===== src/rtl/fifo_wr_arbiter.sv =====
// -----------------------------------------------------------------------------
// fifo_wr_arbiter
//
// Purpose:
//   Packet-aware round-robin arbiter that shares one async-FIFO write port
//   among NREQ requesters in the wclk domain. A requester that wins keeps the
//   port until it transfers a word flagged last. Grants are zero-latency: the
//   word offered by the winner is written in the same cycle it is granted.
//   Nothing is written while wfull is high.
//
// Ports:
//   wclk        in   write-domain clock
//   wrst        in   asynchronous active-low reset
//   req         in   per-requester valid
//   req_data    in   requester i word at [i*DW +: DW]
//   req_last    in   final word of the requester's packet
//   gnt         out  one-hot ready (transfer when req[i] & gnt[i])
//   wfull       in   FIFO full flag (registered, wclk domain)
//   winc        out  FIFO write enable
//   wdata       out  FIFO write data
//   locked      out  a packet is in progress
//   owner       out  index of current or last owner
//   stat_words  out  accepted-word counter (saturating)
//   stat_stall  out  cycles an eligible request was blocked by wfull
//
// Optional feature:
//   FIFO_WR_ARB_STATS_EN - when defined, stat_words/stat_stall are live
//   16-bit saturating counters; otherwise both ports are tied to zero.
// -----------------------------------------------------------------------------
module fifo_wr_arbiter #(
  parameter int NREQ = 4,
  parameter int DW   = 8,
  parameter int IDW  = 2
) (
  input  logic              wclk,
  input  logic              wrst,
  input  logic [NREQ-1:0]    req,
  input  logic [NREQ*DW-1:0] req_data,
  input  logic [NREQ-1:0]    req_last,
  output logic [NREQ-1:0]    gnt,
  input  logic              wfull,
  output logic              winc,
  output logic [DW-1:0]      wdata,
  output logic              locked,
  output logic [IDW-1:0]     owner,
  output logic [15:0]        stat_words,
  output logic [15:0]        stat_stall
);

  typedef enum logic {ARB, LOCK} state_e;

  state_e         state_q, state_d;
  logic [IDW-1:0] rr_ptr_q, rr_ptr_d;
  logic [IDW-1:0] owner_q, owner_d;
  logic           locked_q, locked_d;

  logic           win_found;
  logic [IDW-1:0] win_idx;
  logic [IDW-1:0] cand;
  logic [IDW-1:0] sel_idx;
  logic           sel_req;
  logic           sel_last;
  int             idx;

  // Successor of a requester index, wrapping at NREQ-1 so the pointer never
  // holds a value outside 0..NREQ-1 even when NREQ is not a power of two.
  function automatic logic [IDW-1:0] next_idx(input logic [IDW-1:0] i);
    if (i == IDW'(NREQ - 1)) return '0;
    return i + 1'b1;
  endfunction

  // Round-robin scan starting at rr_ptr; modulo done in integer space so the
  // wrap is correct for any NREQ.
  always_comb begin
    win_found = 1'b0;
    win_idx   = '0;
    cand      = '0;
    idx       = 0;
    for (int k = 0; k < NREQ; k++) begin
      idx = int'(rr_ptr_q) + k;
      if (idx >= NREQ) idx = idx - NREQ;
      cand = IDW'(idx);
      if (!win_found && req[cand]) begin
        win_found = 1'b1;
        win_idx   = cand;
      end
    end
  end

  // Port selected for this cycle: the locked owner, or the scan winner.
  always_comb begin
    sel_idx  = (state_q == LOCK) ? owner_q : win_idx;
    sel_req  = 1'b0;
    sel_last = 1'b0;
    wdata    = '0;
    for (int i = 0; i < NREQ; i++) begin
      if (sel_idx == IDW'(i)) begin
        sel_req  = req[i];
        sel_last = req_last[i];
        wdata    = req_data[i*DW +: DW];
      end
    end
  end

  // Grant/write decode; wfull masks everything so no word is ever dropped.
  always_comb begin
    gnt  = '0;
    winc = 1'b0;
    if (!wfull) begin
      if (state_q == LOCK) begin
        gnt  = NREQ'(1) << owner_q;
        winc = sel_req;
      end else if (win_found) begin
        gnt  = NREQ'(1) << win_idx;
        winc = 1'b1;
      end
    end
  end

  // Next-state: rr_ptr only moves when a packet completes.
  always_comb begin
    state_d  = state_q;
    rr_ptr_d = rr_ptr_q;
    owner_d  = owner_q;
    locked_d = locked_q;
    if (state_q == ARB) begin
      if (winc) begin
        owner_d = win_idx;
        if (sel_last) begin
          rr_ptr_d = next_idx(win_idx);
        end else begin
          state_d  = LOCK;
          locked_d = 1'b1;
        end
      end
    end else begin
      if (winc && sel_last) begin
        state_d  = ARB;
        locked_d = 1'b0;
        rr_ptr_d = next_idx(owner_q);
      end
    end
  end

  always_ff @(posedge wclk or negedge wrst) begin
    if (!wrst) begin
      state_q  <= ARB;
      rr_ptr_q <= '0;
      owner_q  <= '0;
      locked_q <= 1'b0;
    end else begin
      state_q  <= state_d;
      rr_ptr_q <= rr_ptr_d;
      owner_q  <= owner_d;
      locked_q <= locked_d;
    end
  end

  assign locked = locked_q;
  assign owner  = owner_q;

`ifdef FIFO_WR_ARB_STATS_EN
  logic [15:0] words_q, words_d;
  logic [15:0] stall_q, stall_d;
  logic        stall_cond;

  // Only a request that could actually be served counts as stalled: any
  // request while arbitrating, but only the owner's while locked.
  always_comb begin
    stall_cond = wfull & ((state_q == LOCK) ? sel_req : (|req));
    words_d    = words_q;
    stall_d    = stall_q;
    if (winc && (words_q != 16'hFFFF))       words_d = words_q + 16'd1;
    if (stall_cond && (stall_q != 16'hFFFF)) stall_d = stall_q + 16'd1;
  end

  always_ff @(posedge wclk or negedge wrst) begin
    if (!wrst) begin
      words_q <= '0;
      stall_q <= '0;
    end else begin
      words_q <= words_d;
      stall_q <= stall_d;
    end
  end

  assign stat_words = words_q;
  assign stat_stall = stall_q;
`else
  assign stat_words = 16'd0;
  assign stat_stall = 16'd0;
`endif

endmodule


===== config.mk =====
export PLATFORM = ihp-sg13g2
export DESIGN_NAME = fifo_wr_arbiter
export DESIGN_NICKNAME = d
export VERILOG_FILES = /design/src/rtl/fifo_wr_arbiter.sv
export SDC_FILE = /design/constraint.sdc
export NUM_CORES = 1
export LEC_CHECK = 0
export BUFFER_PORTS_ARGS = -buffer_cell sg13g2_buf_2
export CORE_MARGIN = 20
export CORE_UTILIZATION = 38
export CTS_CLUSTER_DIAMETER = 120
export DETAILED_ROUTE_END_ITERATION = 6
export PLACE_DENSITY = 0.77
export RECOVER_POWER = 25
export SLEW_MARGIN = 0
export SYNTH_ARGS = -nofsm -noshare
export SYNTH_HDL_FRONTEND = slang
export SYNTH_SLANG_ARGS = --single-unit

===== constraint.sdc =====
create_clock -name wclk -period 1.6 [get_ports wclk]
set_input_delay 0.32 -clock wclk [delete_from_list [all_inputs] [get_ports wclk]]
set_output_delay 0.32 -clock wclk [all_outputs]
set_load 0.1 [all_outputs]

# After elaboration in Yosys (flattened, before gate mapping)
# Index checks and enable logic that the tools add are counted.
word_totals:
  regBits: 6
  input_bits: 43
  out_inout_bits: 48
op_classes:
  add_sub_neg: 9
  n_lt_le_gt_ge: 8
  eq_ne: 7
  n_shift: 2
  n_mux: 62
  n_bitwise: 1
  reduce_logical: 13
op_table:
  columns: ["cell", "n"]
  rows:
  - ["$mux W1", 34]
  - ["$mux W2", 17]
  - ["$mux W8", 4]
  - ["$lt A2 B3 Y1 const B", 4]
  - ["$mux W4", 3]
  - ["$ge A3 B3 Y1 const B", 3]
  - ["$bmux W1 S2", 4]
  - ["$eq A2 B2 Y1 const B", 4]
  - ["$shl A1 B2 Y4 const A", 2]
  - ["$sub A2 B1 Y2 const B", 4]
  - ["$add A2 B2 Y3 const B", 2]
  - ["$reduce_and A3 Y1", 2]
  - ["$add A2 B1 Y2 const B", 2]
  - ["$logic_and A1 B1 Y1", 4]
  - ["$reduce_bool A2 Y1", 2]
  - ["$add A2 B1 Y3 const B", 1]
  - ["$ge A2 B3 Y1 const B", 1]
  - ["$logic_not A1 Y1", 3]
  - ["$eq A2 B1 Y1 const B", 1]
  - ["$logic_not A2 Y1", 1]
  - ["$ne A2 B1 Y1 const B", 1]
  - ["$ne A2 B2 Y1 const B", 1]
  - ["$reduce_and A2 Y1", 1]
  - ["$not A1 Y1", 1]

# Depth between registers and ports, before layout
# Gate-level depths: netlist (run 1).
logic_depth:
  depth_word: 28
  ltp_mapped: 9
  mapped_depth_nobuf: 7

# Worst setup path before layout (run 1)
# No wires, ideal clock.
synth_timing:
  path_kind: "reg-to-output"
  start: "register owner_q[0] (netlist: owner[0])"
  end: "output port gnt[2]"
  t_arrival_ns: 1.823
  slack_ns: -0.543
  path_stages_with_launch: 7
  path_buffers: 2
  path_cell_list: "dfrbpq_1 inv_1 nor2_1 a21o_1 buf_8 buf_8 nor3_1"
synth_via:
  elab_chain_cells: 3
synth_lines:
  columns: ["item", "line", "rtl"]
  rows:
  - ["from (decl)", "54", "logic [IDW-1:0] owner_q, owner_d;"]
  - ["from (signal assigned)", "154", "owner_q <= owner_d;"]
  - ["$shl A1 B2 Y4", "111", "gnt = NREQ'(1) << owner_q;"]
  - ["$mux W4", "110", "if (state_q == LOCK) begin"]
  - ["$mux W4", "109", "if (!wfull) begin"]
  - ["to (decl)", "40", "output logic [NREQ-1:0] gnt,"]
# Every way passes these cells.

# Worst setup path in the final report (run 1)
layout_timing:
  start: "register rr_ptr_q[1]"
  end: "output port wdata[1]"
layout_via:
  elab_chain_cells: 20
  word_cells_on_any_way: 45
  cone_classes: "7 x add/sub; 4 x order compare; 3 x eq/ne; 24 x mux; 7 x reduce/logical"
layout_lines:
  columns: ["item", "line", "rtl"]
  rows:
  - ["from (decl)", "53", "logic [IDW-1:0] rr_ptr_q, rr_ptr_d;"]
  - ["from (signal assigned)", "153", "rr_ptr_q <= rr_ptr_d;"]
  - ["branches (longest 13 deep; another with $add A2 B1 Y3)", null, null]
  - ["$mux W2 (*)", "83", "if (!win_found && req[cand]) begin"]
  - ["$mux W2 (*)", "92", "sel_idx = (state_q == LOCK) ? owner_q : win_idx;"]
  - ["$logic_not A2 Y1", "97", "if (sel_idx == IDW'(i)) begin"]
  - ["$mux W8 (3 in series)", "97", null]
  - ["$mux W8 (*)", "97", null]
  - ["to (decl)", "43", "output logic [DW-1:0] wdata,"]
# Every way passes the cells marked *. The select of a mux whose other input is x is not followed.

==> results of run 1 <==
-- cell type report --
| cell class | instances | area [µm²] | area share, % |
|---|---|---|---|
| Inverter | 8 | 65.3 | 2.14 |
| Tie cell | 32 | 232 | 7.60 |
| Multi-Input combinational cell | 74 | 1080 | 35.3 |
| Clock buffer | 3 | 27.2 | 0.890 |
| Sequential cell | 6 | 298 | 9.73 |
| Timing Repair Buffer | 87 | 1360 | 44.4 |
-- what timing repair did --
| action | CTS | global route |
|---|---|---|
| pin swaps | 4 | 6 |
| resized for setup | 14 | 12 |
| hold endpoints to repair | 0 | 0 |
| setup buffers | 3 | 5 |
| endpoints found under the setup margin | 11 | 14 |
| hold buffers | 0 | 0 |
-- layout by cell type, fill, tap and decap left out, types with 2 or more instances in the layout --
cell,netlist,routed
buf_2,1,49
tielo,1,32
buf_1,32,20
buf_16,0,15
nor2_1,14,11
mux4_1,9,9
o21ai_1,7,7
a221oi_1,6,6
nand2_1,6,5
a21oi_1,6,5
inv_1,6,4
dfrbpq_1,6,4
nor2_2,0,3
mux2_1,3,3
a21o_1,3,3
mux2_2,3,3
buf_8,3,3
buf_4,1,3
inv_2,2,2
and3_2,0,2
nor2b_1,2,2
a22oi_1,2,2
and4_1,2,2
dfrbpq_2,0,2
-- through the flow --
step	power, mW	setup slack [ns]
after floorplan	2.17	-0.194
after detailed placement	3.14	-0.162
final	3.34	-0.156
after CTS	3.27	-0.146
after global routing	3.46	-0.239
after global placement	3.11	-0.121
-- power breakdown --
group          switching (mW)  internal [mW]
Sequential             0.0613          0.296
Clock                  0.0306         0.0367
Combinational            1.53           1.39
-- metal layers --
layer / share of wire [%] / GRT usage (%) / up-vias
Metal5: 0 / 0 / -
Metal4: 3.0 / 0.348 / 0
Metal3: 41 / 10.8 / 27
Metal2: 56 / 18.2 / 498
Metal1: - / - / 567
-- how the worst max path moves through the flow --
stage                            start       end  cells past startpoint
2_1_floorplan                   req[1]  wdata[1]                      7
3_3_place_gp                    req[1]  wdata[5]                      8
3_5_place_dp                    req[1]  wdata[1]                      8
4_1_cts        rr_ptr_q[1]$_DFFE_PN0P_  wdata[1]                      7
5_1_grt        rr_ptr_q[1]$_DFFE_PN0P_  wdata[1]                      7
6_report       rr_ptr_q[1]$_DFFE_PN0P_  wdata[1]                      7
-- flip-flops by register name, summed over array words and instances, names as in the netlist --
signal / flops
owner: 2
locked: 1
rr_ptr_q: 2
state_q: 1
-- kinds of logic after synthesis --
logic type             count (synthesis)  synth area share (%)
buffers and inverters                 45                  21.8
AND/OR/NAND/NOR                       34                  17.7
AO/OA/AOI/OAI                         24                  15.4
multiplexers                          15                  26.7
flip-flops                             6                  17.1
XOR/XNOR                               1                 0.847
other                                  1                 0.423
-- worst max-delay path, cell delays in order (launching register included) --
cell      delay, ns
dfrbpq_2       0.20
inv_4          0.03
mux2_1         0.16
a221oi_1       0.20
a21o_1         0.19
buf_8          0.11
mux4_1         0.28
buf_16         0.12
==> summary.md, run 1 <==
| Metric | Value |
|---|---|
| Layout overhead on the synthesized area | 78.3% |
| Reg clk slew, reported paths | 0.04 ns |
| Type of origin of the critical path | flop |
| Synth top area share | 20.0% |
| Tmin final | 1.76 ns |
| Top-count cell post-synth | buf_1 |
| P_leak | 115 nW |
| Synth top area cells | mux4_1, dfrbpq_1, buf_1, nor2_1, a221oi_1 |
| Clock skew | 0.000432 ns |
| Hold Crit Start | rr_ptr_q[0]$_DFFE_PN0P_ |
| Die X | 107 µm |
| Actual slew at the worst max-slew pin | 0.216 ns |
| Routed WL per cell | 29.3 µm |
| Post-synthesis sequential area ratio | 17.1% |
| Reg2reg end | rr_ptr_q[1]$_DFFE_PN0P_ |
| Metal2 Wirelength | 3420 µm |
| Arrival time worst endpoint | 1.44 ns |
| Vias in the first global route | 1193 |
| Buffers on Ports | 58 |
| Layout cell share with drive strength beyond 1 | 43.3% |
| Detailed Route WL | 6150 µm |
| GR Overflow Total | 0 |
| Ant. Diodes | 0 |
| Worst hold path type | reg -> reg |
| Slew HR | 91.4% |
| Core ar. | 4290 µm² |
| Placed Cells | 199 |
| Metal4 wire length | 185 µm |
| Final setup margin | -0.156 ns |
| Worst setup EP type | output pin |
| Required @ worst endpoint | 1.28 ns |
| Hold endpoint | rr_ptr_q[0]$_DFFE_PN0P_ |
| First-pass GRT wire length | 8580 µm |
| Pwr dens | 1090 nW/µm² |
| FF-to-FF setup slack | 0.09 ns |
| Drt initial violations | 113 |
| Total Routing Usage GR | 7.08% |
| Hold depth | 2 |
| CTS Root Cell | buf_2 |
| Largest net degree at the start of global routing | 9 |
| Minimum hold slack | 0.364 ns |
| Worst setup path class | reg -> out |
| Status | complete, but fails checks |
| Most frequent cells after synthesis | buf_1, nor2_1, mux4_1, o21ai_1 |
| Area of the die | 11500 µm² |
| Die H | 107 µm |
| Layout Cells excl Fill | 210 |
| Final core occ | 71.3% |
| Vias per cell | 5.20 |
| Flip-flop and latch count after synthesis | 6 |
| Max Freq | 0.570 GHz |
| RSZ-0062 raised after global routing | true |
| Cell area after synthesis | 1710 µm² |
| Ys Warns | 1 |
| Cells after Synth | 126 |
| Clock sinks | 6 |
| Setup TNS | -1.33 ns |
| Peak supply drop | 9880 µV |
| DR vias | 1092 |
| Post-route DRC | 0 |
| Clock Latency Late Sink | 0.14 ns |
| Worst R2R Start | rr_ptr_q[0]$_DFFE_PN0P_ |
| Io pins | 91 |
| Std-Cell Rows | 17 |
| Critical Path Fanout Max | 6 |
| Dpl cell area | 2820 µm² |
| Fin area | 3060 µm² |
| Syn avg cell area | 13.6 µm² |
| Max-fanout violation count | 0 |
| Failing checks | setup timing |
| Synth Flop Type | dfrbpq_1 |
| H-Tree Depth | 1 |
| Gpl congestion | 0.657 |
| Routed Antenna Nets | 0 |
| Clk buf depth | 2 |
| Worst r2r path cells | 9 |
| CTS buffer count | 3 |
| Final Hold Viols | 0 |
| Slew Viols, Final | 0 |
| Max-cap violations | 0 |
| Total iterations of the first detailed-routing run | 4 |
| Starting Density | 40.0% |
| Fill cells | 184 |
| Post-synthesis cell type with the largest combined area | mux4_1 |
| Period utilisation layout | 110% |
| Post-layout nets | 255 |
| Routed wl Metal3 | 2550 µm |
| Final setup viols | 11 |
| # Taps | 0 |
| TritonCTS clock tree | done |
| Count of different cell masters after synthesis | 29 |
| Initial antenna violation count | 0 |
| Detailed placer's ending HPWL | 5190 µm |
Power figures use the tool's default switching activity.
==> run 2: changes to the inputs <==
--- a/config.mk
+++ b/config.mk
@@ -10,7 +10,7 @@
 export CORE_UTILIZATION = 38
 export CTS_CLUSTER_DIAMETER = 120
 export DETAILED_ROUTE_END_ITERATION = 6
-export PLACE_DENSITY = 0.77
+export PLACE_DENSITY = 0.78
 export RECOVER_POWER = 25
 export SLEW_MARGIN = 0
 export SYNTH_ARGS = -nofsm -noshare
==> run 2 against run 1 <==
Global-route usage down 0.16 points. The flow still finishes with violations (setup timing). Sequential power down 4%. Via count up 3.2%. Register-to-register slack worse by 0.05 ns. Hold slack worse by 0.015 ns. Routed wire length down 6.7%.
==> summary.md, run 2 (synthesis results as in run 1) <==
| Metric | Value |
|---|---|
| Tmin final | 1.68 ns |
| Clock sinks | 6 |
| Final core occ | 70.4% |
| Clock Latency Late Sink | 0.14 ns |
| Period utilisation layout | 105% |
| Final Hold Viols | 0 |
| Clock power frac | 2.0% |
| H-Tree Depth | 1 |
| Die H | 107 µm |
| Setup TNS | -0.664 ns |
| Layout overhead on the synthesized area | 76.0% |
| Failing checks | setup timing |
| Final setup viols | 11 |
| Sw Share | 48.4% |
| Cell internal pwr | 1.73 mW |
| Std-Cell Rows | 17 |
| Total power | 3.35 mW |
| Most frequent cells in the layout | buf_2, tielo, buf_1, buf_16, nor2_1 |
| CP max stage cell | mux4_1 |
| Type of origin of the critical path | flop |
| Dpl cell area | 2880 µm² |
| Layout Cells excl Fill | 215 |
| First-pass GRT wire length | 8450 µm |
| Total iterations of the first detailed-routing run | 4 |
| Die X | 107 µm |
| RSZ-0062 raised after global routing | true |
| Area of the die | 11500 µm² |
| Vias in the first global route | 1204 |
| Post-route DRC | 0 |
| Vias per cell | 5.24 |
| Pwr dens | 1110 nW/µm² |
| Placed Cells | 204 |
| Routed Antenna Nets | 0 |
| Routed WL per cell | 26.7 µm |
| Sw Pwr | 1.62 mW |
| P_leak | 114 nW |
| Slew HR | 90.1% |
| DR vias | 1127 |
| # Taps | 0 |
| Worst path cell trace | inv_2 > mux2_1 > a221oi_1 > a21o_1 > buf_8 > mux4_1 > buf_16 |
| Starting Density | 40.0% |
| Ant. Diodes | 0 |
| Fill cells | 198 |
| Core ar. | 4290 µm² |
| TritonCTS clock tree | done |
| Max-cap violations | 0 |
| Max Freq | 0.595 GHz |
| Gpl congestion | 0.643 |
| Combinational fraction of design power | 87.8% |
| CTS Root Cell | buf_2 |
| Critical Path Fanout Max | 7 |
| Largest net degree at the start of global routing | 8 |
| Slew Viols, Final | 0 |
| Minimum hold slack | 0.349 ns |
| Total Routing Usage GR | 6.92% |
| Io pins | 91 |
| Layout cell share with drive strength beyond 1 | 41.9% |
| CTS buffer count | 3 |
| Buffers on Ports | 58 |
| CTS Hold Bufs | 0 |
| Worst setup path class | reg -> out |
| Initial antenna violation count | 0 |
| Detailed placer's ending HPWL | 4880 µm |
| Detailed Route WL | 5740 µm |
| Dpl ws | -0.123 ns |
| Clock skew | 0.00285 ns |
| Post-layout nets | 260 |
| Most common cell after layout, fill and taps aside | buf_2 |
| CP peak stage delay | 0.28 ns |
| Arrival time worst endpoint | 1.36 ns |
| Actual slew at the worst max-slew pin | 0.249 ns |
| Area occupied by registers | 298 µm² |
| Status | complete, but fails checks |
| Final setup margin | -0.0820 ns |
| Clk buf depth | 2 |
| Worst hold path type | reg -> reg |
| Drt initial violations | 94 |
| GR Overflow Total | 0 |
| Peak supply drop | 10900 µV |
| Worst setup EP type | output pin |
| Required @ worst endpoint | 1.28 ns |
| Max-fanout violation count | 0 |
| Fin area | 3020 µm² |
| Area of the multi-input gates | 1070 µm² |
| Reg clk slew, reported paths | 0.04 ns |
| Sequential power share | 10.2% |
==> run 2: changes by cell type in the layout (fill, tap and decap cells not counted), sizes merged <==
cell / previous run / this run
buf: 90 / 95
==> run 2: power by group through the flow <==
stage                     logic, mW  clock network [mW]  registers [mW]
after floorplan                1.72                   0           0.451
after global placement         2.83                   0           0.340
after detailed placement       2.85                   0           0.342
after CTS                      2.90              0.0697           0.344
after global routing           3.04              0.0764           0.351
final                          2.94              0.0672           0.342
==> run 2: layout make-up <==
class | instances | share of cell area, %
Sequential cell | 6 | 9.86
Clock buffer | 3 | 0.902
Multi-Input combinational cell | 74 | 35.4
Tie cell | 32 | 7.70
Timing Repair Buffer | 92 | 44.1
Inverter | 8 | 1.98
==> run 2: critical path, delay by kind of cell (launching register included) <==
family	cells	cell delay, ns
AOI/OAI and AO/OA	2	0.34
buffers and inverters	3	0.26
DFF	1	0.19
muxes	2	0.43
==> run 2: path summary, 6_finish.rpt <==
path	from	slack, ns	to	cells past startpoint
max	rr_ptr_q[1]$_DFFE_PN0P_	-0.08	wdata[1]	7
min	locked$_DFFE_PN0P_	0.35	locked$_DFFE_PN0P_	3
max reg2reg	rr_ptr_q[0]$_DFFE_PN0P_	0.04	rr_ptr_q[1]$_DFFE_PN0P_	10
min reg2reg	locked$_DFFE_PN0P_	0.35	locked$_DFFE_PN0P_	3
max in group asynchronous	wrst	1.12	rr_ptr_q[0]$_DFFE_PN0P_	1
min in group asynchronous	wrst	0.46	owner[0]$_DFFE_PN0P_	1
==> run 2: per-layer routing <==
metal	vias up	GRT usage [%]	wire length (µm)
Metal1	579	-	-
Metal2	506	17.1	3010
Metal3	42	11.3	2550
Metal4	0	0	181
Metal5	-	0	0
==> run 2: timing repair <==
item	CTS	global route
setup buffers	9	4
gates resized for setup	9	8
pin swaps	5	10
endpoints found under the setup margin	12	16
==> run 3: changes to the inputs <==
--- a/config.mk
+++ b/config.mk
@@ -5,12 +5,14 @@
 export SDC_FILE = /design/constraint.sdc
 export NUM_CORES = 1
 export LEC_CHECK = 0
+export ABC_AREA = 1
 export BUFFER_PORTS_ARGS = -buffer_cell sg13g2_buf_2
+export CAP_MARGIN = 20
 export CORE_MARGIN = 20
 export CORE_UTILIZATION = 38
 export CTS_CLUSTER_DIAMETER = 120
 export DETAILED_ROUTE_END_ITERATION = 6
-export PLACE_DENSITY = 0.78
+export PLACE_DENSITY = 0.77
 export RECOVER_POWER = 25
 export SLEW_MARGIN = 0
 export SYNTH_ARGS = -nofsm -noshare
==> constraint.sdc (replaced) <==
create_clock -name wclk -period 1.5 [get_ports wclk]
set_input_delay 0.3 -clock wclk [delete_from_list [all_inputs] [get_ports wclk]]
set_output_delay 0.3 -clock wclk [all_outputs]
set_load 0.1 [all_outputs]
==> run 3 against run 2 <==
The run still ends with setup timing unresolved. Routed wire length increased by 17%. Synthesized cell count rose by 44%. Worst setup slack worse by 0.48 ns. Area after synthesis increased by 4.7%. Power up 47%. Register-to-register slack lost 0.47 ns. Largest cell class unchanged.
==> summary.md, run 3 <==
| Metric | Value |
|---|---|
| Status | complete, but fails checks |
| Failing checks | setup timing |
| DR vias | 1440 |
| Peak supply drop | 23600 µV |
| Synth top area share | 21.4% |
| Cells after Synth | 182 |
| Area occupied by registers | 296 µm² |
| Worst Setup EP | wdata[0] |
| Total Routing Usage GR | 7.38% |
| Total power | 4.91 mW |
| Max Freq | 0.484 GHz |
| Layout Cells excl Fill | 297 |
| Vias in the first global route | 1393 |
| Final core occ | 77.4% |
| Count of different cell masters after synthesis | 24 |
| Most frequent cells in the layout | buf_2, buf_1, nand2_1, tielo, nand2_2 |
| CP top delay family | simple AND/OR/NAND/NOR gates |
| Worst hold path type | reg -> reg |
| Std-Cell Rows | 17 |
| P_leak | 101 nW |
| Actual slew at the worst max-slew pin | 0.229 ns |
| Sw Pwr | 2.61 mW |
| Worst path cell trace | buf_1 > xnor2_1 > nand2_1 > nand2_2 > o21ai_1 > nand3_1 > nand2_2 > nor2_2 > buf_2 > a22oi_1 > nand3_1 > buf_16 |
| Area of the multi-input gates | 1260 µm² |
| Drt initial violations | 127 |
| Ant. Diodes | 0 |
| Final setup margin | -0.565 ns |
| Worst Setup SP | rr_ptr_q[0]$_DFFE_PN0P_ |
| Routed Antenna Nets | 0 |
| Layout cell share with drive strength beyond 1 | 44.1% |
| Syn avg cell area | 9.86 µm² |
| Die X | 109 µm |
| Worst r2r path cells | 18 |
| Combinational fraction of design power | 90.6% |
| Post-synthesis cell type with the largest combined area | nand2_1 |
| Gpl congestion | 0.631 |
| Clk buf depth | 2 |
| Slew HR | 90.9% |
| Cell internal pwr | 2.30 mW |
| Placed Cells | 280 |
| Initial antenna violation count | 0 |
| Worst path bufs/invs | 3 |
| Critical Path Fanout Max | 5 |
| Most common cell after layout, fill and taps aside | buf_2 |
| RSZ-0062 raised after global routing | true |
| Final setup viols | 19 |
| CTS Hold Bufs | 0 |
| Required @ worst endpoint | 1.20 ns |
| Hold Crit Start | locked$_DFFE_PN0P_ |
| Type of origin of the critical path | flop |
| GR Overflow Total | 0 |
| Clock sinks | 6 |
| Slew Viols, Final | 0 |
| Flip-flop and latch count after synthesis | 6 |
| Die H | 109 µm |
| Top-count cell post-synth | nand2_1 |
| CTS buffer count | 3 |
| Cell area after synthesis | 1790 µm² |
| Worst R2R Start | rr_ptr_q[0]$_DFFE_PN0P_ |
| Clock power frac | 1.8% |
| Arrival time worst endpoint | 1.77 ns |
| Sequential power share | 7.6% |
| Largest net degree at the start of global routing | 9 |
| Fill cells | 192 |
| Total iterations of the first detailed-routing run | 4 |
| TritonCTS clock tree | done |
| Buffers on Ports | 58 |
| CP peak stage delay | 0.22 ns |
| Most frequent cells after synthesis | nand2_1, buf_1, nand2_2, a22oi_1, nor2_1 |
| Synth Flop Type | dfrbpq_1 |
| Max-fanout violation count | 0 |
| Area of the die | 11800 µm² |
| Sw Share | 53.1% |
| Detailed placer's ending HPWL | 5540 µm |
| Layout overhead on the synthesized area | 89.0% |
| Ys Warns | 1 |
| Clock skew | 0.0101 ns |
| Post-layout nets | 341 |
| CTS Root Cell | buf_2 |
| Crit path depth | 12 |
| Reg clk slew, reported paths | 0.05 ns |
| Post-synthesis sequential area ratio | 16.4% |
| H-Tree Depth | 1 |
| Post-route DRC | 0 |
| Vias per cell | 4.85 |
| Worst setup EP type | output pin |
| CP max stage cell | nand3_1 |
| Tmin final | 2.07 ns |
| Synth top area cells | nand2_1, dfrbpq_1, buf_1, nand2_2, a22oi_1 |
| Io pins | 91 |
| Core ar. | 4380 µm² |
| Final Hold Viols | 0 |
| Max-cap violations | 0 |
| # Taps | 0 |
| Reg2reg end | owner[1]$_DFFE_PN0P_ |
| Pwr dens | 1450 nW/µm² |
| Starting Density | 41.0% |
| Period utilisation layout | 138% |
| Routed WL per cell | 22.6 µm |
| Worst setup path class | reg -> out |
| Detailed Route WL | 6710 µm |
| First-pass GRT wire length | 9560 µm |
| FF-to-FF setup slack | -0.43 ns |
| Clock Latency Late Sink | 0.15 ns |
==> run 3: how the worst min path moves through the flow <==
stage / to / slack [ns] / depth (start not counted)
6_report: locked$_DFFE_PN0P_ / 0.32 / 2
5_1_grt: owner[1]$_DFFE_PN0P_ / 0.34 / 2
4_1_cts: locked$_DFFE_PN0P_ / 0.32 / 2
3_5_place_dp: locked$_DFFE_PN0P_ / 0.30 / 2
3_3_place_gp: locked$_DFFE_PN0P_ / 0.29 / 2
2_1_floorplan: state_q$_DFF_PN0_ / 0.32 / 2
==> run 3: layer usage <==
layer	part of all wire, %	track usage (%)	up-vias	routed length [µm]
Metal1	-	-	760	-
Metal3	41	11.1	64	2760
Metal2	53	19.6	616	3530
Metal5	0	0	-	0
Metal4	6.3	0	0	423
==> run 3: worst min-delay path: stages, from the launching register on <==
cell,delay (ns)
dfrbpq_1,0.19
nand2_1,0.04
nand2_1,0.04
==> run 3: layout make-up <==
class	count	area share, %
clock buffer	4	1.02
timing repair buffer	113	43.8
tie	32	6.85
multi-input combinational	130	37.1
inverter	12	2.51
sequential	6	8.72
==> run 3: logic make-up after synthesis <==
family / count (synthesis) / share of synthesized area (%)
other: 1 / 0.405
DFF: 6 / 16.4
AOI/OAI and AO/OA: 20 / 11.9
buffers and inverters: 45 / 19.2
and+or+nand+nor: 108 / 50.5
xor gates and xnor gates: 2 / 1.62
==> run 3: what timing repair did <==
| action | in CTS | in global routing |
|---|---|---|
| pin swaps | 16 | 12 |
| setup endpoints to repair | 19 | 19 |
| setup buffers | 11 | 7 |
| resized for setup | 7 | 13 |
==> run 3: power groups by stage <==
stage / clock network, mW / registers [mW] / logic [mW]
after global routing: 0.0997 / 0.382 / 4.66
final: 0.0890 / 0.373 / 4.45
after detailed placement: 0 / 0.376 / 4.22
after floorplan: 0 / 0.486 / 2.18
after global placement: 0 / 0.372 / 4.17
after CTS: 0.0901 / 0.372 / 4.36
==> run 3: metrics by stage <==
step	worst slack (ns)	hold slack, ns	instance area [µm²]	TNS (ns)
floorplan	-0.497	0.316	2120	-5.92
global placement	-0.318	0.292	3220	-4.91
detailed placement	-0.407	0.299	3220	-5.81
CTS	-0.442	0.316	3360	-5.84
global route	-0.708	0.343	3390	-11.52
finish	-0.565	0.315	3390	-8.44
